**src/rtl/bit_manip_pkg.sv**
```systemverilog
// rtl/bit_manip_pkg.sv - shared state encoding and width default for the bit-manipulation blocks
package bit_manip_pkg;

  localparam int DEFAULT_WIDTH = 32;

  typedef enum logic {
    IDLE = 1'b0,
    EMIT = 1'b1
  } state_t;

endpackage

```
**src/rtl/bit_prio_enc.sv**
```systemverilog
// rtl/bit_prio_enc.sv - combinational set-bit priority encoder returning index and remaining mask
// BIT_SCAN_MSB_FIRST_EN adds msb_first to select the highest set bit instead of the lowest.
module bit_prio_enc
  import bit_manip_pkg::*;
#(
  parameter int WIDTH = DEFAULT_WIDTH,
  parameter int IDX_W = $clog2(WIDTH)
) (
  input  logic [WIDTH-1:0] mask,
`ifdef BIT_SCAN_MSB_FIRST_EN
  input  logic             msb_first,
`endif
  output logic [IDX_W-1:0] index,
  output logic [WIDTH-1:0] rest
);

  logic [IDX_W-1:0] lo_idx;
`ifdef BIT_SCAN_MSB_FIRST_EN
  logic [IDX_W-1:0] hi_idx;
`endif

  always_comb begin
    // Descending walk so the last hit, which wins, is the lowest set bit.
    lo_idx = '0;
    for (int i = WIDTH - 1; i >= 0; i--) begin
      if (mask[i]) lo_idx = IDX_W'(i);
    end
`ifdef BIT_SCAN_MSB_FIRST_EN
    hi_idx = '0;
    for (int i = 0; i < WIDTH; i++) begin
      if (mask[i]) hi_idx = IDX_W'(i);
    end
    index = msb_first ? hi_idx : lo_idx;
`else
    index = lo_idx;
`endif
    rest = mask;
    rest[index] = 1'b0;
  end

endmodule

```
**src/rtl/bit_index_scan.sv**
```systemverilog
// rtl/bit_index_scan.sv - turns a word into a stream of its set-bit indices, one per beat
// BIT_SCAN_MSB_FIRST_EN adds a msb_first input, latched per word, for descending order.
module bit_index_scan
  import bit_manip_pkg::*;
#(
  parameter int WIDTH = DEFAULT_WIDTH,
  parameter int IDX_W = $clog2(WIDTH)
) (
  input  logic             clk,
  input  logic             rst,
  input  logic             enable,
  input  logic             in_valid,
  output logic             in_ready,
  input  logic [WIDTH-1:0] in_word,
`ifdef BIT_SCAN_MSB_FIRST_EN
  input  logic             msb_first,
`endif
  output logic             out_valid,
  input  logic             out_ready,
  output logic [IDX_W-1:0] out_index,
  output logic [IDX_W:0]   out_count,
  output logic             out_last,
  output logic             out_none
);

  state_t           state;
  logic [WIDTH-1:0] mask;
  logic [WIDTH-1:0] enc_in;
  logic [WIDTH-1:0] enc_rest;
  logic [IDX_W-1:0] enc_idx;

  // In IDLE the encoder looks straight at the incoming word so the first beat costs no extra cycle.
  assign enc_in   = (state == IDLE) ? in_word : mask;
  assign in_ready = enable && (state == IDLE);

`ifdef BIT_SCAN_MSB_FIRST_EN
  logic dir_q;
  logic enc_dir;
  assign enc_dir = (state == IDLE) ? msb_first : dir_q;
`endif

  bit_prio_enc #(
    .WIDTH(WIDTH),
    .IDX_W(IDX_W)
  ) u_enc (
    .mask     (enc_in),
`ifdef BIT_SCAN_MSB_FIRST_EN
    .msb_first(enc_dir),
`endif
    .index    (enc_idx),
    .rest     (enc_rest)
  );

  always_ff @(posedge clk) begin
    if (!rst) begin
      state     <= IDLE;
      mask      <= '0;
      out_valid <= 1'b0;
      out_index <= '0;
      out_count <= '0;
      out_last  <= 1'b0;
      out_none  <= 1'b0;
`ifdef BIT_SCAN_MSB_FIRST_EN
      dir_q     <= 1'b0;
`endif
    end else if (enable) begin
      unique case (state)
        IDLE: begin
          if (in_valid) begin
`ifdef BIT_SCAN_MSB_FIRST_EN
            dir_q <= msb_first;
`endif
            state     <= EMIT;
            out_valid <= 1'b1;
            if (in_word == '0) begin
              mask      <= '0;
              out_index <= '0;
              out_count <= '0;
              out_last  <= 1'b1;
              out_none  <= 1'b1;
            end else begin
              mask      <= enc_rest;
              out_index <= enc_idx;
              out_count <= (IDX_W + 1)'(1);
              out_last  <= (enc_rest == '0);
              out_none  <= 1'b0;
            end
          end
        end
        EMIT: begin
          if (out_ready) begin
            if (out_last) begin
              state     <= IDLE;
              out_valid <= 1'b0;
            end else begin
              mask      <= enc_rest;
              out_index <= enc_idx;
              out_count <= out_count + (IDX_W + 1)'(1);
              out_last  <= (enc_rest == '0);
            end
          end
        end
        default: state <= IDLE;
      endcase
    end
  end

endmodule

```
**config.mk**
```make
export PLATFORM = asap7
export DESIGN_NAME = bit_index_scan
export DESIGN_NICKNAME = d
export VERILOG_FILES = /design/src/rtl/bit_manip_pkg.sv /design/src/rtl/bit_prio_enc.sv /design/src/rtl/bit_index_scan.sv
export SDC_FILE = /design/constraint.sdc
export NUM_CORES = 1
export LEC_CHECK = 0
export BUFFER_PORTS_ARGS = -buffer_cell BUFx4_ASAP7_75t_R
export CORE_MARGIN = 2
export CORE_UTILIZATION = 64
export CORNER = BC
export DETAILED_ROUTE_END_ITERATION = 7
export PLACE_DENSITY = 0.88
export SKIP_LAST_GASP = 1
export SLEW_MARGIN = 20
export SYNTH_ARGS = -nofsm -noshare
export SYNTH_HDL_FRONTEND = slang
export SYNTH_SLANG_ARGS = --single-unit
```
**constraint.sdc**
```tcl
# times in ps, capacitances in fF
create_clock -name clk -period 1090 [get_ports clk]
set_input_delay 327 -clock clk [delete_from_list [all_inputs] [get_ports clk]]
set_output_delay 327 -clock clk [all_outputs]
set_load 5 [all_outputs]
```
# Yosys cells after proc, flatten, opt, wreduce, memory -nomap -nowiden
# Cells that the tools add are included.
[classes] n_addsub=1 n_lt_le_gt_ge=2 eq_ne=4 mux=64 n_bitwise=3 n_reduce_logical=8
[op_table] operator="$mux 5" count=36
[op_table] operator="$mux 32" count=5
[op_table] operator="$logic_not 32->1" count=2
[op_table] operator="$pmux 32 s2" count=1
[op_table] operator="$and 32x32->32" count=1
[op_table] operator="$not 32->32" count=1
[op_table] operator="$mux 6" count=3
[op_table] operator="$mux 1" count=13
[op_table] operator="$pmux 6 s2" count=1
[op_table] operator="$pmux 5 s2" count=1
[op_table] operator="$ne 2x2->1 const B" count=4
[op_table] operator="$reduce_and 4->1" count=2
[op_table] operator="$add 6x1->6 const B" count=1
[op_table] operator="$lt 5x6->1 const B" count=1
[op_table] operator="$pmux 1 s2" count=3
[op_table] operator="$reduce_and 3->1" count=2
[op_table] operator="$demux 1 s5" count=1
[op_table] operator="$ge 5x1->1 const B" count=1
[op_table] operator="$logic_and 1x1->1" count=2
[op_table] operator="$not 1->1" count=1
[totals] ff_bits=47 elab_cells=89

# Logic depth before layout (Yosys ltp)
# Gate-level depths: netlist of run 1.
[logic_depth] word_depth=43 ltp_mapped=15

# By module
# A second synthesis of run 1 with hierarchy kept.
[unflattened] hier_cells=421 area_unflattened_um2=47.035
[modules_own_cells] module="bit_index_scan" n_inst=1 cells_per_inst=281 area_each_um2=34.132 seq_area_each_um2=13.705
[modules_own_cells] module="bit_prio_enc" n_inst=1 cells_per_inst=140 area_each_um2=12.903 seq_area_each_um2=0.000

# Least setup slack after synthesis of run 1
# Ideal clock, no wire load.
[synth_path] path_type="input port to output port" start="input enable" end="output in_ready" arrival_time_ps=345.8 slack_ps=417.2 stages=1 n_path_buf=0 path_cell_list="AND2x2"
[synth_via] elab_chain_len=1
[synth_rtl] element="from (decl)" line="bit_index_scan.sv:11" text="input logic enable,"
[synth_rtl] element="$logic_and 1x1->1" line="bit_index_scan.sv:34" text="assign in_ready = enable && (state == IDLE);"
[synth_rtl] element="to (decl)" line="bit_index_scan.sv:13" text="output logic in_ready,"
# No other way between the ends.

# Worst setup path after layout of run 1
# Ends and elaborated chain as after synthesis.

==> metrics.md, run 1 <==
| Metric | Value |
|---|---|
| DRC viols | 0 |
| Maximum buffer depth of the clock tree | 2 |
| Synth area leader | DFFHQNx1 |
| Post-CTS sizing | 0 |
| Part of the power in the clock network | 0.192 |
| CTS Sinks | 46 |
| Hold Vio Cnt, Final | 0 |
| Setup TNS | 0 ps |
| DRT iter0 DRCs | around 200 |
| First-pass GRT wire length | about 2200 microns |
| CP cell instances | BUFx4, AND2x2, BUFx4 |
| Slowest CP cell | BUFx4 |
| Inserted Diodes | 0 |
| Post-synth ARST share | 0 |
| Total CTS buffers | 5 |
| Register area share after synthesis | 0.234 |
| DR pass1 iterations | 4 |
| Avg WL per Cell | roughly 2.4 microns |
| #FFs+latches synth | 46 |
| Antenna-violating nets left | 0 |
| Via density | 8.31 |
| Die height | approximately 13 microns |
| Max-cap violations | 0 |
| Dpl hpwl | approximately 1100 microns |
| Hold crit path type | flop to flop |
| Worst EP required | 763 ps |
| Clk root buf | BUFx2 |
| Final Setup Violations | 0 |
| Switching power of the nets | around 64 uW |
| Most Frequent Cell on Critical Path | BUFx4 |
| Count leader, synth | NAND2x1 |
| RSZ-0062 raised after global routing | no |
| Net Sw Frac | 0.363 |
| Comb pwr share | 0.390 |
| Die area | approximately 180 sq um |
| Final Cycle Share | 0.653 |
| PwrDens | roughly 2800 mW/mm^2 |
| Clock Latency Late Sink | about 43 ps |
| Fmax | roughly 1.4 GHz |
| CP delay by family, top | buffers and inverters |
| Crit-path max cell delay | 22 ps |
| Utilization after layout | 0.725 |
| Status | finished clean |
| Mapped Nets | 518 |
| Int Pwr | ~110 uW |
| Netlist cell types | 37 |
| Die Wd | approximately 13 microns |
| Critical path capture point type | output port |
| Clock Skews | around 5.4 ps |
| Startpoint types | primary input |
| Mapped Area | about 57 sq um |
| Share of layout cells above drive strength 1 | 0.402 |
| Setup Crit Path Kind | primary input to output port |
| PortBufs | just over 50 |
| Dpl ws | ~380 ps |
| Synth top area share | 0.234 |
| Final Max Slew Viols | 0 |
| Post-Synthesis Cells | about 480 |
| Vias in the first global route | ~4.3k |
| Slew @ Worst Pin | 242 ps |
| Core area | approximately 86 sq um |
| PnR worst setup slack | around 380 ps |
| Grt ovf | 0 |
| H-Tree Depth | 2 |
| Hold_ws | between 40 and 50 ps |
| Main flop type after synthesis | DFFHQNx1 |
| WL final | between 1000 and 1500 microns |
| Worst slew margin | 0.245 |
| Layout Nets | about 550 |
| Max FO, Critical Path | 7 |
| Largest cells by area after synthesis | DFFHQNx1, NAND2x1, OA21x2 |
| Leak | between 30 and 40 nW |
| Post-synth top cells | NAND2x1, OA21x2, DFFHQNx1, OA211x2, INVx1 |
| Syn_area_per_cell | around 0.12 sq um |
| CP Buf/Inv Count | 2 |
| Peak VDD IR | between 900 and 1000 uV |
| Global Route Usage Sum | 0.0904 |
| Tmin final | slightly above 700 ps |
| Post-CTS Setup Repair Bufs | 0 |
| Starting density of the core | 0.666 |
| Rows | 34 |
| # IOs | 52 |
| Area Growth Syn to Fin | 8.86% |
| Sequential share of power | 0.418 |
| Gpl congestion | around 0.67 |
| Clock Pin Slew Worst Setup and Hold Paths | about 34 ps |
| TritonCTS clock tree | built |
| Critical Path AT | slightly below 400 ps |
| Vias | about 4.8k |
| Largest net degree at the start of global routing | 55 |
| Hold buffers post-CTS | 0 |
| Yosys warns | 1 |
metrics by stage:
stage          cells  cell area, sq um  power (mW)
2_1_floorplan    481              57.4       0.134
6_report         580              62.5       0.178
3_5_place_dp     572              61.8       0.145
5_1_grt          580              62.5       0.182
3_3_place_gp     572              61.8       0.144
4_1_cts          580              62.5       0.177
per-layer routing:
metal / wire (microns) / global-route usage / vias up / share of wire
M7: 0 / 0 / - / 0
M6: 0 / 0 / 0 / 0
M5: 63 / 0.0251 / 2 / 0.046
M4: 181 / 0.0214 / 58 / 0.13
M3: 672 / 0.187 / 411 / 0.49
M2: 463 / 0.204 / 2547 / 0.34
M1: - / - / 1803 / -
flip-flops by register name (all words and copies together), names as in the netlist:
signal     count
mask          31
out_count      6
out_none       1
out_index      5
out_valid      1
out_last       1
state          1
power groups by stage:
| stage | logic [mW] | clock network [mW] | registers, mW |
|---|---|---|---|
| floorplan | 0.0593 | 0 | 0.0748 |
| global placement | 0.0676 | 0 | 0.0765 |
| detailed placement | 0.0683 | 0 | 0.0766 |
| CTS | 0.0684 | 0.0340 | 0.0742 |
| global route | 0.0714 | 0.0358 | 0.0746 |
| finish | 0.0693 | 0.0342 | 0.0743 |
layout make-up:
cell class                 count  area, sq um
sequential                    46         13.4
fill                         485         23.7
tap                           68         1.98
inverter                      37         1.62
multi-input combinational    369         39.5
timing repair buffer          52         5.29
clock buffer                   8        0.714
kinds of logic after synthesis:
logic type      share of synthesized area
compound gates                      0.381
buf+inv                            0.0790
flops                               0.234
fa+ha+maj                         0.00685
simple gates                        0.299
cells in the final DEF, fill, tap and decap left out, types with 2 or more instances in the layout:
cell type	Yosys	layout
NAND2x1	61	61
OA21x2	51	51
BUFx4	0	51
DFFHQNx1	46	45
OA211x2	40	40
INVx1	37	37
OAI21x1	28	28
AO21x1	26	26
AND3x1	22	22
AND2x2	21	21
NOR2x1	14	14
AND4x1	13	13
OR4x1	13	13
AOI21x1	12	12
OR3x1	12	12
AO31x2	10	10
OR2x2	8	8
AOI211x1	6	6
NAND2x2	5	5
AO22x1	5	5
BUFx2	18	5
AND5x1	3	3
MAJx2	3	3
BUFx4f	2	3
AND4x2	2	2
AND2x4	2	2
NAND3x1	2	2
OR5x1	2	2
AOI221x1	2	2
path summary, 6_finish.rpt:
path,from,to,slack [ps],cells after the start
worst max-delay path,enable,in_ready,378,3
worst min-delay path,mask[9]$_SDFFE_PN0P_,mask[9]$_SDFFE_PN0P_,43,1
worst max register to register,state$_SDFFE_PN0P_,out_last$_SDFFE_PN0P_,585,12
worst min register to register,mask[9]$_SDFFE_PN0P_,mask[9]$_SDFFE_PN0P_,43,1
worst reg2reg max path: stages, from the launching register on:
cell,delay (ps)
DFFHQNx2,95
BUFx3,60
NAND2x1,81
AND4x1,32
AND3x1,27
AND2x2,19
AO21x1,36
AND3x1,37
AO31x2,21
AND4x1,25
AND4x2,29
AO31x2,17
OA211x2,19
Power figures use the tool's default switching activity.
==> run 2: changes to the inputs <==
ABC_AREA = 1   (was unset)
CORE_UTILIZATION = 53   (was 64)
PLACE_DENSITY = 0.78   (was 0.88)
clock period = 590 ps   (was 1090 ps; I/O delays follow)
==> run 2 against run 1 <==
  * Sequential power rose by 84%
  * Sequential share of layout area rose by 1.2 points
  * Synthesized cell count fell by 1.5%
  * Critical path depth rose by 19
  * Via count fell by 16%
  * Power rose by 90%
==> metrics.md, run 2 <==
| Metric | Value |
|---|---|
| Final Setup Violations | 0 (unchanged) |
| Count leader, synth | INVx1 (was NAND2x1) |
| #FFs+latches synth | 46 (unchanged) |
| Fin area | 59.2 sq um (was 62.5 sq um) |
| Post-CTS sizing | 0 (unchanged) |
| Final Cycle Share | 0.785 |
| Inserted Diodes | 0 (unchanged) |
| Layout Nets | 552 (was 548) |
| Most frequent cells in the layout | INVx1, NAND2x1, AOI21x1, BUFx4, DFFHQNx1 (was NAND2x1, OA21x2, BUFx4, DFFHQNx1, OA211x2) |
| Synth area leader | DFFHQNx1 (unchanged) |
| Share of layout cells above drive strength 1 | 0.314 (was 0.402) |
| Net Sw Frac | 0.375 (was 0.363) |
| Via density | 6.89 (was 8.31) |
| Gpl congestion | 0.566 (was 0.673) |
| Worst EP required | 631 ps (was 763 ps) |
| Slowest CP cell | NAND3x1 (was BUFx4) |
| RSZ-0062 raised after global routing | no (unchanged) |
| Largest net degree at the start of global routing | 56 (was 55) |
| Mapped Nets | 511 (was 518) |
| Critical Path AT | 504 ps (was 385 ps) |
| Hold buffers post-CTS | 0 (unchanged) |
| Reg2reg end | out_last$_SDFFE_PN0P_ (unchanged) |
| Part of the power in the clock network | 0.204 (was 0.192) |
| DR pass1 iterations | 2 (was 4) |
| Clock Pin Slew Worst Setup and Hold Paths | 33 ps (was 34 ps) |
| Post-synth top cells | INVx1, NAND2x1, AOI21x1, DFFHQNx1, AND2x2 (was NAND2x1, OA21x2, DFFHQNx1, OA211x2, INVx1) |
| Fillers | 549 (was 485) |
| TritonCTS clock tree | built (unchanged) |
| # IOs | 52 (unchanged) |
| Slew @ Worst Pin | 144 ps (was 242 ps) |
| First-pass GRT wire length | 1850 microns (was 2160 microns) |
| Most common cell after layout, fill and taps aside | INVx1 (was NAND2x1) |
| WL final | 1110 microns (was 1380 microns) |
| Tmin final | between 400 and 500 ps |
| Mapped Area | 52.8 sq um (was 57.4 sq um) |
| Setup TNS | 0 ps (unchanged) |
| Critical path capture point type | flop (was output port) |
| Core area | 96.1 sq um (was 86.3 sq um) |
| Crit-path max cell delay | 38 ps (was 22 ps) |
| Final Power | 338 uW (was 178 uW) |
| Reg-to-reg critical path startpoint | state$_SDFFE_PN0P_ (unchanged) |
| Status | finished clean (unchanged) |
| Maximum buffer depth of the clock tree | 2 (unchanged) |
| Final Max Slew Viols | 0 (unchanged) |
| Die area | 195 sq um (was 181 sq um) |
| Dpl ws | 77.9 ps (was 378 ps) |
| Vias in the first global route | 3,951 (was 4,340) |
| Max reg flops | 31 (unchanged) |
| Biggest regs | mask (31), out_count (6), out_index (5) (unchanged) |
| Final cell count without fillers | 588 (was 580) |
| Int Pwr | 211 uW (was 113 uW) |
| Area Growth Syn to Fin | 12.2% (was 8.86%) |
| Die Wd | 14.0 microns (was 13.5 microns) |
| Sequential share of power | 0.406 (was 0.418) |
| Leak | 34.6 nW (was 38.6 nW) |
| Yosys warns | 1 (unchanged) |
| Vias | 4,051 (was 4,821) |
| Setup Crit Path Kind | primary input to flop (was primary input to output port) |
| Hold_ws | 46.0 ps (was 43.2 ps) |
| Rows | 36 (was 34) |
| Main flop type after synthesis | DFFHQNx1 (unchanged) |
| Grt ovf | 0 (unchanged) |
| Utilization after layout | 0.617 (was 0.725) |
| Hold crit path type | flop to flop (unchanged) |
| Die height | 14.0 microns (was 13.5 microns) |
| CTS Sinks | 46 (unchanged) |
| Clock Skews | 5.10 ps (was 5.41 ps) |
| Register area share after synthesis | 0.254 (was 0.234) |
| H-Tree Depth | 2 (unchanged) |
| Synth top area share | 0.254 (was 0.234) |
| Fmax | 2.16 GHz |
| Post-Synthesis Cells | 474 (was 481) |
| DRT iter0 DRCs | 119 (was 201) |
| Hold path endpoint | mask[18]$_SDFFE_PN0P_ (was mask[9]$_SDFFE_PN0P_) |
| CP cell instances | BUFx4, NAND2x1, OAI21x1, INVx1, AND2x2, OA21x2, OA21x2, OAI21x1, AO21x1, AO21x1, NAND2x1, AO21x1, AO21x2, INVx4, NAND3x1, OAI21x1, NAND2x1, NOR3x1, NAND2x1, NOR2x1, NAND2x1, AOI21x1 (was BUFx4, AND2x2, BUFx4) |
| Most flop-heavy register | mask (unchanged) |
| Hold Vio Cnt, Final | 0 (unchanged) |
| Post-synth ARST share | 0 (unchanged) |
| Switching power of the nets | 127 uW (was 64.5 uW) |
| PwrDens | 5700 mW/mm^2 (was 2840 mW/mm^2) |
| DRC viols | 0 (unchanged) |
| Post-CTS Setup Repair Bufs | 0 (unchanged) |
| Syn_area_per_cell | 0.111 sq um (was 0.119 sq um) |
| Startpoint types | primary input (unchanged) |
| Hold_sp | mask[18]$_SDFFE_PN0P_ (was mask[9]$_SDFFE_PN0P_) |
| Placed Cells | 580 (was 572) |
| Reg-to-reg setup timing slack | 156 ps (was 585 ps) |
| Dpl hpwl | 860 microns (was 1070 microns) |
| Max-cap violations | 0 (unchanged) |
| Antenna-violating nets left | 0 (unchanged) |
| Comb pwr share | 0.390 (about the same) |
| Total CTS buffers | 5 (unchanged) |
| Netlist cell types | 24 (was 37) |
| Max FO, Critical Path | 7 (unchanged) |
| Avg WL per Cell | 1.89 microns (was 2.38 microns) |
| Worst R2R Path Depth | 19 (was 12) |
| Worst slew margin | 0.549 (was 0.245) |
| Worst hold path cell count | 2 (was 1) |
| Placed inst area | 58.5 sq um (was 61.8 sq um) |
| PortBufs | 51 (unchanged) |
| Largest cells by area after synthesis | DFFHQNx1, AOI21x1, NAND2x1 (was DFFHQNx1, NAND2x1, OA21x2) |
| PnR worst setup slack | 127 ps (was 378 ps) |
| Clock Latency Late Sink | 44 ps (was 43 ps) |
| Starting density of the core | 0.550 (was 0.666) |
| Most Frequent Cell on Critical Path | NAND2x1 (was BUFx4) |
| Peak VDD IR | 1810 uV (was 955 uV) |
| Clk root buf | BUFx2 (unchanged) |
| Global Route Usage Sum | 0.0701 (was 0.0904) |
-- run 2: cell count changes in the layout (fill, tap and decap cells not counted), moves of 10 or more --
| cell | previous run | this run |
|---|---|---|
| OA21x2 | 51 | 38 |
| AND4x1 | 13 | 0 |
| AO21x1 | 26 | 36 |
| AOI21x1 | 12 | 53 |
| INVx1 | 37 | 68 |
| AO31x2 | 10 | 0 |
| OAI21x1 | 28 | 38 |
| AND2x2 | 21 | 40 |
| OR3x1 | 12 | 0 |
| OA211x2 | 40 | 16 |
-- run 2: logic make-up (layout without fill, tap and decap cells) --
| family | count (synthesis) | after routing | synth area share |
|---|---|---|---|
| simple gates | 155 | 155 | 0.276 |
| buf+inv | 90 | 132 | 0.0961 |
| compound gates | 183 | 183 | 0.374 |
| flops | 46 | 46 | 0.254 |
-- run 2: cell type report --
cell class              count  area, sq um  share of cell area
well taps                  72         2.10              0.0354
inverters                  69         3.06              0.0517
clock inverters             2        0.190             0.00320
flip-flops and latches     46         13.4               0.227
clock buffers               6        0.598              0.0101
multi-input cells         338         34.3               0.579
repair buffers             55         5.55              0.0938
-- run 2: power groups by stage --
stage               registers, mW  clock network [mW]  logic, mW
floorplan                   0.140                   0      0.112
global placement            0.141                   0      0.130
detailed placement          0.142                   0      0.131
CTS                         0.137              0.0702      0.132
global route                0.138              0.0737      0.138
finish                      0.137              0.0691      0.132
-- run 2: worst max path at each step --
stage                                        to   startpoint  slack [ps]
final                     out_last$_SDFFE_PN0P_  in_word[27]         127
after global routing      out_last$_SDFFE_PN0P_  in_word[27]         118
after CTS                 out_last$_SDFFE_PN0P_  in_word[27]         130
after detailed placement  out_last$_SDFFE_PN0P_  in_word[27]          78
after global placement    out_last$_SDFFE_PN0P_  in_word[27]          81
after floorplan           out_last$_SDFFE_PN0P_  in_word[27]         121
-- run 2: worst max-delay path: cells and delay by family --
family                 cells  cell delay, ps
AO/OA/AOI/OAI             10             144
AND/OR/NAND/NOR            9             136
buffers and inverters      3              42
-- run 2: layer usage --
| layer | vias up | GRT usage | routed length, microns |
|---|---|---|---|
| M1 | 1657 | - | - |
| M2 | 2172 | 0.158 | 448 |
| M3 | 192 | 0.142 | 525 |
| M4 | 30 | 0.0212 | 98 |
| M5 | 0 | 0.0170 | 36 |
| M6 | 0 | 0 | 0 |
| M7 | - | 0 | 0 |
==> run 3: changes to the inputs <==
clock period = 380 ps   (was 590 ps; I/O delays follow)
==> run 3 against run 2 <==
  * Critical path type unchanged
  * Clock power grew 56%
  * Utilization grew 8.6 points
  * Clock-buffer cell count grew 2
  * Largest power group is now combinational cells
==> metrics.md, run 3 (synthesis results as in run 2) <==
| Metric | Value |
|---|---|
| Dpl ws | -46.9 ps (was 77.9 ps) |
| Rows | 36 (unchanged) |
| Startpoint types | primary input (unchanged) |
| Final Setup Violations | 0 (unchanged) |
| Max-cap violations | 0 (unchanged) |
| Part of the power in the clock network | 0.188 (was 0.204) |
| TritonCTS clock tree | built (unchanged) |
| Tmin final | 378 ps |
| Crit-path max cell delay | 28 ps (was 38 ps) |
| First-pass GRT wire length | 1930 microns (was 1850 microns) |
| Setup Crit Path Kind | primary input to flop (unchanged) |
| Hold crit path type | flop to flop (unchanged) |
| WL final | 1200 microns (was 1110 microns) |
| Gpl congestion | 0.583 (was 0.566) |
| Maximum buffer depth of the clock tree | 2 (unchanged) |
| Clock Latency Late Sink | 43 ps (was 44 ps) |
| Leak | 42.2 nW (was 34.6 nW) |
| Inserted Diodes | 0 (unchanged) |
| Fmax | around 2.6 GHz |
| Critical Path AT | 419 ps (was 504 ps) |
| Area Growth Syn to Fin | 27.8% (was 12.2%) |
| Clock Skews | 4.56 ps (was 5.10 ps) |
| DRT iter0 DRCs | 67 (was 119) |
| Switching power of the nets | 205 uW (was 127 uW) |
| CP delay by family, top | compound AO/OA/AOI/OAI gates (unchanged) |
| PortBufs | 51 (unchanged) |
| Slew @ Worst Pin | 125 ps (was 144 ps) |
| CP cell instances | BUFx4, NAND2x2, OAI21x1, INVx1, AND2x2, OA21x2, OA21x2, OAI21x1, AO21x1, AO21x1, NAND2x1, AO21x1, AO21x2, INVx4, NAND3x2, OAI21x1, NAND2x1, NOR3x1, NAND2x1, NOR2x1, NAND2x1, AOI21x1 (was BUFx4, NAND2x1, OAI21x1, INVx1, AND2x2, OA21x2, OA21x2, OAI21x1, AO21x1, AO21x1, NAND2x1, AO21x1, AO21x2, INVx4, NAND3x1, OAI21x1, NAND2x1, NOR3x1, NAND2x1, NOR2x1, NAND2x1, AOI21x1) |
| Avg WL per Cell | 1.78 microns (was 1.89 microns) |
| Via density | 6.59 (was 6.89) |
| Fin area | 67.5 sq um (was 59.2 sq um) |
| Global Route Usage Sum | 0.0733 (was 0.0701) |
| Die Wd | 14.0 microns (unchanged) |
| Antenna-violating nets left | 0 (unchanged) |
| Final Max Slew Viols | 0 (unchanged) |
| Clk root buf | BUFx2 (unchanged) |
| Starting density of the core | 0.550 (unchanged) |
| Most flop-heavy register | mask (unchanged) |
| Worst slew margin | 0.609 (was 0.549) |
| Hold Vio Cnt, Final | 0 (unchanged) |
| # IOs | 52 (unchanged) |
| Most common cell after layout, fill and taps aside | BUFx3 (was INVx1) |
| Biggest regs | mask (31), out_count (6), out_index (5) (unchanged) |
| Critical path capture point type | flop (unchanged) |
| Comb pwr share | 0.445 (was 0.390) |
| Largest net degree at the start of global routing | 56 (unchanged) |
| Placed inst area | 65.3 sq um (was 58.5 sq um) |
| CP Buf/Inv Count | 3 (unchanged) |
| H-Tree Depth | 2 (unchanged) |
| Vias | 4,434 (was 4,051) |
| CTS Sinks | 46 (unchanged) |
| DR pass1 iterations | 3 (was 2) |
| Die height | 14.0 microns (unchanged) |
| Final Cycle Share | 0.994 |
| PnR worst setup slack | 2.22 ps (was 127 ps) |
| DRC viols | 0 (unchanged) |
| Most Frequent Cell on Critical Path | NAND2x1 (unchanged) |
| Max FO, Critical Path | 7 (unchanged) |
| Net Sw Frac | 0.356 (was 0.375) |
| Worst EP required | 422 ps (was 631 ps) |
| Total CTS buffers | 5 (unchanged) |
| Vias in the first global route | 4,187 (was 3,951) |
| Hold buffers post-CTS | 0 (unchanged) |
| Dpl hpwl | 936 microns (was 860 microns) |
| Die area | 195 sq um (unchanged) |
| Int Pwr | 371 uW (was 211 uW) |
| Layout Nets | 637 (was 552) |
| Peak VDD IR | 2650 uV (was 1810 uV) |
| RSZ-0062 raised after global routing | yes (was no) |
| PwrDens | 8540 mW/mm^2 (was 5700 mW/mm^2) |
| Most frequent cells in the layout | BUFx3, INVx1, NAND2x1, AOI21x1, BUFx4 (was INVx1, NAND2x1, AOI21x1, BUFx4, DFFHQNx1) |
| Max reg flops | 31 (unchanged) |
| Clock Pin Slew Worst Setup and Hold Paths | 32 ps (was 33 ps) |
| Share of layout cells above drive strength 1 | 0.419 (was 0.314) |
| Status | finished clean (unchanged) |
| Hold_ws | 46.1 ps (was 46.0 ps) |
| Reg-to-reg setup timing slack | 8 ps (was 156 ps) |
| Grt ovf | 0 (unchanged) |
| Sequential share of power | 0.367 (was 0.406) |
| Core area | 96.1 sq um (unchanged) |
| Slowest CP cell | NAND3x2 (was NAND3x1) |
## run 3: what timing repair did
action,CTS,global route
setup buffers,0,12
endpoints found under the setup margin,0,1
gates resized for setup,0,5
## run 3: final timing paths
kind | end | depth (start not counted) | start
setup / recovery | out_last$_SDFFE_PN0P_ | 22 | in_word[27]
hold / removal | mask[10]$_SDFFE_PN0P_ | 2 | mask[10]$_SDFFE_PN0P_
setup reg to reg | out_last$_SDFFE_PN0P_ | 23 | state$_SDFFE_PN0P_
hold reg to reg | mask[10]$_SDFFE_PN0P_ | 2 | mask[10]$_SDFFE_PN0P_
## run 3: area by class of cell
type	instances	area [sq um]
Timing Repair Buffer	140	13.4
Tap cell	72	2.10
Multi-Input combinational cell	338	34.7
Sequential cell	46	13.4
Inverter	69	3.06
Clock buffer	8	0.787
Fill cell	521	28.6
## run 3: metrics by stage
| stage | std cells | power, mW | utilization | TNS [ps] |
|---|---|---|---|---|
| 2_1_floorplan | 474 | 0.392 | - | -13.6 |
| 3_3_place_gp | 653 | 0.462 | 0.680 | -337 |
| 3_5_place_dp | 653 | 0.464 | 0.680 | -375 |
| 4_1_cts | 661 | 0.566 | 0.688 | 0 |
| 5_1_grt | 673 | 0.591 | 0.702 | -5.04 |
| 6_report | 673 | 0.576 | 0.702 | 0 |
## run 3: worst reg2reg max path: cells and delay by family, from the launching register on
kind            cells  stage delay [ps]
compound gates     11              170
buf+inv             4               59
flops               1               50
simple gates        8               85
## run 3: routing by layer
metal  vias to the layer above  GRT usage  routed length, microns
M7                           -          0                       0
M6                           0          0                       0
M5                           0     0.0207                      42
M4                          37     0.0192                     100
M3                         219      0.146                     576
M2                        2351      0.169                     480
M1                        1827          -                       -
## run 3: power by group through the flow
stage                     Clock, mW  Combinational (mW)  Sequential, mW
after CTS                     0.108               0.247           0.211
after floorplan                   0               0.175           0.217
after global routing          0.112               0.267           0.212
final                         0.108               0.256           0.211
after global placement            0               0.244           0.218
after detailed placement          0               0.246           0.218
